`config.mk`:
```
export PLATFORM = asap7
export DESIGN_NAME = msu_result_collector
export DESIGN_NICKNAME = d
export VERILOG_FILES = /design/src/rtl/msu_collect_pkg.sv /design/src/rtl/msu_axis_shift_acc.sv /design/src/rtl/msu_result_collector.sv
export SDC_FILE = /design/constraint.sdc
export NUM_CORES = 2
export LEC_CHECK = 0
export BUFFER_PORTS_ARGS = -buffer_cell BUFx3_ASAP7_75t_R
export CAP_MARGIN = 15
export CELL_PAD_IN_SITES_DETAIL_PLACEMENT = 0
export CELL_PAD_IN_SITES_GLOBAL_PLACEMENT = 1
export CORE_ASPECT_RATIO = 1.4
export CORE_UTILIZATION = 40
export CORNER = WC
export CTS_CLUSTER_DIAMETER = 25
export CTS_CLUSTER_SIZE = 12
export DETAILED_ROUTE_END_ITERATION = 10
export GPL_ROUTABILITY_DRIVEN = 0
export MAX_ROUTING_LAYER = M5
export PLACE_DENSITY_LB_ADDON = 0.1
export SLEW_MARGIN = 10
export SYNTH_ARGS = -nofsm -noshare
export SYNTH_HDL_FRONTEND = slang
export SYNTH_SLANG_ARGS = --single-unit
```
`constraint.sdc`:
```
# times in ps, capacitances in fF
create_clock -name clk -period 430 [get_ports clk]
set_input_delay 0 -clock clk [delete_from_list [all_inputs] [get_ports clk]]
set_output_delay 0 -clock clk [all_outputs]
set_load 2 [all_outputs]
```
`src/rtl/msu_collect_pkg.sv`:
```
// Shared types and helpers for the MSU result collector.
// Holds the collector FSM states, the error-flag bit positions and the word-count helper.
package msu_collect_pkg;

    typedef enum logic [1:0] {
        IDLE    = 2'd0,
        COLLECT = 2'd1,
        HOLD    = 2'd2
    } state_t;

    localparam int ERR_W     = 4;
    localparam int ERR_SIZE  = 0;
    localparam int ERR_KEEP  = 1;
    localparam int ERR_TLAST = 2;
    localparam int ERR_OVR   = 3;

    function automatic int words_for(input int t_len, input int sq_out_bits, input int axi_len);
        return t_len / axi_len + sq_out_bits / axi_len;
    endfunction

endpackage

```
`src/rtl/msu_axis_shift_acc.sv`:
```
// Right-shifting word accumulator: each shifted word enters at the MSB end, so the
// first word of a transfer ends at the LSB. Zero-fill shifts right-align short transfers.
module msu_axis_shift_acc #(
    parameter int WORD_W = 32,
    parameter int WORDS  = 34,
    parameter int CNT_W  = 32
) (
    input  logic                     clk,
    input  logic                     reset_n,
    input  logic                     i_clear,
    input  logic                     i_beat,
    input  logic                     i_fill,
    input  logic [WORD_W-1:0]        i_data,
    output logic [WORD_W*WORDS-1:0]  o_acc,
    output logic                     o_last_slot
);

    localparam int ACC_W = WORD_W * WORDS;

    logic [ACC_W-1:0]  r_acc;
    logic [CNT_W-1:0]  r_cnt;
    logic              w_shift;
    logic [WORD_W-1:0] w_word;

    assign w_shift = i_beat | i_fill;
    assign w_word  = i_fill ? '0 : i_data;

    always_ff @(posedge clk or negedge reset_n) begin
        if (!reset_n) begin
            r_acc <= '0;
            r_cnt <= '0;
        end else begin
            // The counter saturates at all ones rather than wrapping.
            if (i_clear)
                r_cnt <= '0;
            else if (w_shift && (r_cnt != '1))
                r_cnt <= r_cnt + 1'b1;
            if (w_shift)
                r_acc <= {w_word, r_acc[ACC_W-1:WORD_W]};
        end
    end

    assign o_acc       = r_acc;
    assign o_last_slot = (r_cnt == CNT_W'(WORDS - 1));

endmodule

```
`src/rtl/msu_result_collector.sv`:
```
// Reassembles the MSU result stream (framed by word count) into {sq_out, t_current}.
// Define MSU_COLLECT_MONOTONIC_EN to flag released results whose t does not increase.
module msu_result_collector
    import msu_collect_pkg::*;
#(
    parameter int AXI_LEN           = 32,
    parameter int C_XFER_SIZE_WIDTH = 32,
    parameter int T_LEN             = 64,
    parameter int SQ_OUT_BITS       = 1024
) (
    input  logic                         clk,
    input  logic                         reset_n,
    input  logic                         start_xfer,
    input  logic                         s_axis_tvalid,
    output logic                         s_axis_tready,
    input  logic [AXI_LEN-1:0]           s_axis_tdata,
    input  logic [AXI_LEN/8-1:0]         s_axis_tkeep,
    input  logic                         s_axis_tlast,
    input  logic [C_XFER_SIZE_WIDTH-1:0] s_axis_xfer_size_in_bytes,
    output logic                         res_valid,
    input  logic                         res_ready,
    output logic [T_LEN-1:0]             res_t,
    output logic [SQ_OUT_BITS-1:0]       res_sq,
    output logic [ERR_W-1:0]             err_flags,
    input  logic                         err_clr
);

    localparam int IN_WORDS  = words_for(T_LEN, SQ_OUT_BITS, AXI_LEN);
    localparam int EXP_BYTES = IN_WORDS * AXI_LEN / 8;
    localparam int ACC_W     = IN_WORDS * AXI_LEN;

    state_t           r_state, w_state_next;
    logic             r_flush, w_flush_next;
    logic [ERR_W-1:0] r_err, w_err_next;
    logic             w_beat, w_fill, w_clear, w_hs, w_last_slot;
    logic [ACC_W-1:0] w_acc;

`ifdef MSU_COLLECT_MONOTONIC_EN
    logic [T_LEN-1:0] r_last_t;
`endif

    // r_flush marks the zero-fill tail after an early tlast; input is stalled meanwhile.
    assign s_axis_tready = (r_state == COLLECT) && !r_flush;
    assign w_beat        = s_axis_tvalid && s_axis_tready;
    assign w_fill        = (r_state == COLLECT) && r_flush;
    assign w_clear       = (r_state == IDLE) && start_xfer;
    assign res_valid     = (r_state == HOLD);
    assign w_hs          = res_valid && res_ready;

    msu_axis_shift_acc #(
        .WORD_W (AXI_LEN),
        .WORDS  (IN_WORDS),
        .CNT_W  (C_XFER_SIZE_WIDTH)
    ) u_acc (
        .clk         (clk),
        .reset_n     (reset_n),
        .i_clear     (w_clear),
        .i_beat      (w_beat),
        .i_fill      (w_fill),
        .i_data      (s_axis_tdata),
        .o_acc       (w_acc),
        .o_last_slot (w_last_slot)
    );

    assign res_t     = w_acc[T_LEN-1:0];
    assign res_sq    = w_acc[ACC_W-1:T_LEN];
    assign err_flags = r_err;

    always_comb begin
        w_state_next = r_state;
        w_flush_next = r_flush;
        // Clear is applied first so a same-cycle new error still lands.
        w_err_next   = err_clr ? '0 : r_err;
        case (r_state)
            IDLE: begin
                if (start_xfer) begin
                    w_state_next = COLLECT;
                    w_flush_next = 1'b0;
                    if (s_axis_xfer_size_in_bytes != C_XFER_SIZE_WIDTH'(EXP_BYTES))
                        w_err_next[ERR_SIZE] = 1'b1;
                end
            end
            COLLECT: begin
                if (start_xfer)
                    w_err_next[ERR_OVR] = 1'b1;
                if (w_beat && (s_axis_tkeep != '1))
                    w_err_next[ERR_KEEP] = 1'b1;
                if ((w_beat || w_fill) && w_last_slot) begin
                    w_state_next = HOLD;
                    w_flush_next = 1'b0;
                end else if (w_beat && s_axis_tlast) begin
                    w_err_next[ERR_TLAST] = 1'b1;
                    w_flush_next          = 1'b1;
                end
            end
            HOLD: begin
                if (start_xfer)
                    w_err_next[ERR_OVR] = 1'b1;
                if (res_ready)
                    w_state_next = IDLE;
            end
            default: begin
                w_state_next = IDLE;
                w_flush_next = 1'b0;
            end
        endcase
`ifdef MSU_COLLECT_MONOTONIC_EN
        if (w_hs && (r_last_t != '0) && (res_t <= r_last_t))
            w_err_next[ERR_OVR] = 1'b1;
`endif
    end

    always_ff @(posedge clk or negedge reset_n) begin
        if (!reset_n) begin
            r_state <= IDLE;
            r_flush <= 1'b0;
            r_err   <= '0;
        end else begin
            r_state <= w_state_next;
            r_flush <= w_flush_next;
            r_err   <= w_err_next;
        end
    end

`ifdef MSU_COLLECT_MONOTONIC_EN
    always_ff @(posedge clk or negedge reset_n) begin
        if (!reset_n)
            r_last_t <= '0;
        else if (w_hs)
            r_last_t <= res_t;
    end
`endif

endmodule

```
==> impl_metrics.yaml <==
sta:
  skew_ps: 14.8
  final.setup.worst_slack_ps: -15.6
  finalCritPeriodShare_pct: 104
  final_hold_viol_count: 0
  final_max_slew_viol_count: 0
  fmax_mhz: 2240
  rsz0062_at_grt: "true"
  relSlewSlack_pct: 30.2
  setup_violations: 271
  worst_slew_pin_slew_ps: 223
  fin_crit_ps: 446
  hold_slack_ps: 16.9
logic_synthesis:
  postSynthCellCount: 4869
  synthArstFlopShare_pct: 100
  synth_ff_type: "DFFASRHQNx1"
  synth.cell_area_sq_um: 721
  synth.avg_cell_area_sq_um: 0.148
  synth_seq_area_share_pct: 59.2
  ys_seq_elements: 1127
  synth_cell_type_count: 33
  yosys_warnings: 1
cts:
  htreeDepth: 3
  worstSkewPairLatency_ps: 140
  clockRootBuffer: "BUFx16f"
  path_clk_slew_ps: 17
  clockBufferDepth: 3
  numCtsBuffers: 103
  cts_tree: "done"
  clock-sinks: 1127
floorplanning:
  start_util_pct: 40.3
  die_area_sq_um: 1980
  die_w_um: 37.9
  core_sq_um: 1790
  num_io_pins: 1169
  rows: 185
  die_h_um: 52.2
route:
  vias: 52900
  post_drt_wl_per_cell_um: 2.78
  viasPerCell: 6.66
  ant_nets: 0
  drt_iter0_drc: 1158
  drc: 0
  dr.pass1.iters: 5
  drt_wl_total_mm: 22.1
finish:
  seqCellArea_sq_um: 427
  final_area_sq_um: 963
  finalNetCount: 7540
  mostFrequentLayoutCell: "BUFx3"
  area_growth_syn_to_layout_pct: 33.5
  multi_input_area_sq_um: 224
  antenna_cells: 0
  final_cell_mix: "1197 x BUFx3, 1127 x DFFASRHQNx1, 1127 x TIEHIx1"
  drive_above_1_share_pct: 38.7
  fillers: 9789
global_routing:
  grt_use_total_pct: 16.9
  grt_pass1_vias: 47100
  grt_pass1_wl_mm: 30.8
  grt_max_degree: 75
  overflow: 0
setup_path:
  cp.arrival_ps: 564
  cp.required_ps: 549
  ff2ff_setup_slack_ps: -16
  path_max_fanout: 8
  crit_path_end_kind: "flop"
  worstSetupStartpointType: "flop"
  worstSetupPathType: "reg2reg"
place:
  placed_area_sq_um: 892
  io_buffers: 1168
  hpwl_mm: 17.3
power:
  ir_drop_uv: 5350
  power.density_nw_per_um2: 13600
  p_leak_uw: 9.93
job:
  cap_violations: 0
worst_hold_path:
  min_path_type: "in2async"
outcome:
  outcome: "finished with violations"
  violations: "setup timing"
## where the power goes
part           switching (uW)  internal (uW)
clock                     926           1890
combinational            2760           2800
sequential                766           3940
total                    4450           8640
## sequential cells by signal (all words and copies together) (netlist names)
name,count
r_flush,1
r_state,2
err_flags,4
u_acc.r_cnt,32
u_acc.o_acc,1088
## critical path: stages (launching register included)
cell and delay (ps):
DFFASRHQNx1 92, OR5x1 98, OR3x1 59, OA31x2 52, BUFx6f 39, AO21x1 32, OA211x2 51
## cells in the mapped netlist, types with 9 or more instances
cell	instances	share of area (%)
AND3x1	13	0.16
OR4x1	17	0.24
INVx1	1124	6.8
BUFx2	290	2.9
OAI21x1	10	0.16
AO32x1	35	0.57
NAND2x1	1059	13
OR2x2	9	0.11
AO21x1	15	0.18
OR3x1	20	0.24
DFFASRHQNx1	1127	59
AND2x2	10	0.12
OA21x2	1070	15
## final timing paths
path | depth (start not counted) | end | start
max | 6 | u_acc.r_cnt[4] | u_acc.r_cnt[24]
min | 6 | u_acc.o_acc[313] | reset_n
max reg2reg | 6 | u_acc.r_cnt[4] | u_acc.r_cnt[24]
min reg2reg | 2 | u_acc.o_acc[1055] | u_acc.o_acc[1087]
max in group asynchronous | 8 | u_acc.o_acc[369] | reset_n
min in group clk | 8 | err_flags[2] | err_clr
## per-stage QoR
step | total power, uW | setup WS (ps) | instances | setup TNS (ps) | utilization [%]
final | 13100 | -15.6 | 7933 | -1162 | 53.8
after global routing | 13500 | -24.9 | 7933 | -8686 | 53.8
after CTS | 13100 | -16.7 | 7920 | -417 | 53.6
after detailed placement | 10300 | -11.9 | 7594 | -306 | 49.8
after global placement | 10200 | -9.59 | 7594 | -147 | 49.8
after floorplan | 7850 | -40.0 | 5995 | -905 | -
## metal layers
metal | wire length [um] | track usage, % | share of wire [%] | up-vias
M7 | 0 | - | 0 | -
M6 | 0 | - | 0 | 0
M5 | 668 | 2.71 | 3.0 | 0
M4 | 4180 | 10.0 | 19 | 624
M3 | 9890 | 24.4 | 45 | 3822
M2 | 7320 | 27.4 | 33 | 29800
M1 | - | - | - | 18600
## final cells by class
cell class / count / share of cell area [%]
clock buffer: 107 / 4.71
clock inverter: 3 / 0.0696
inverter: 1124 / 5.11
multi-input combinational: 2321 / 23.2
sequential: 1127 / 44.4
tap: 463 / 1.40
tie: 1127 / 5.12
timing repair buffer: 1661 / 16.0
## cells by family after synthesis
family / Yosys count / share of synthesized area (%)
flops: 1127 / 59.2
buf+inv: 1420 / 9.84
simple gates: 1161 / 14.2
compound gates: 1160 / 16.7
other cells: 1 / 0.00606
## timing repair
item,4_1_cts,5_1_grt
setup buffers,6,6
endpoints found under the setup margin,624,869
hold buffers,206,0
hold endpoints to repair,875,0
cloned,4,7
pin swaps,9,5
(Power assumes the default switching activity.)
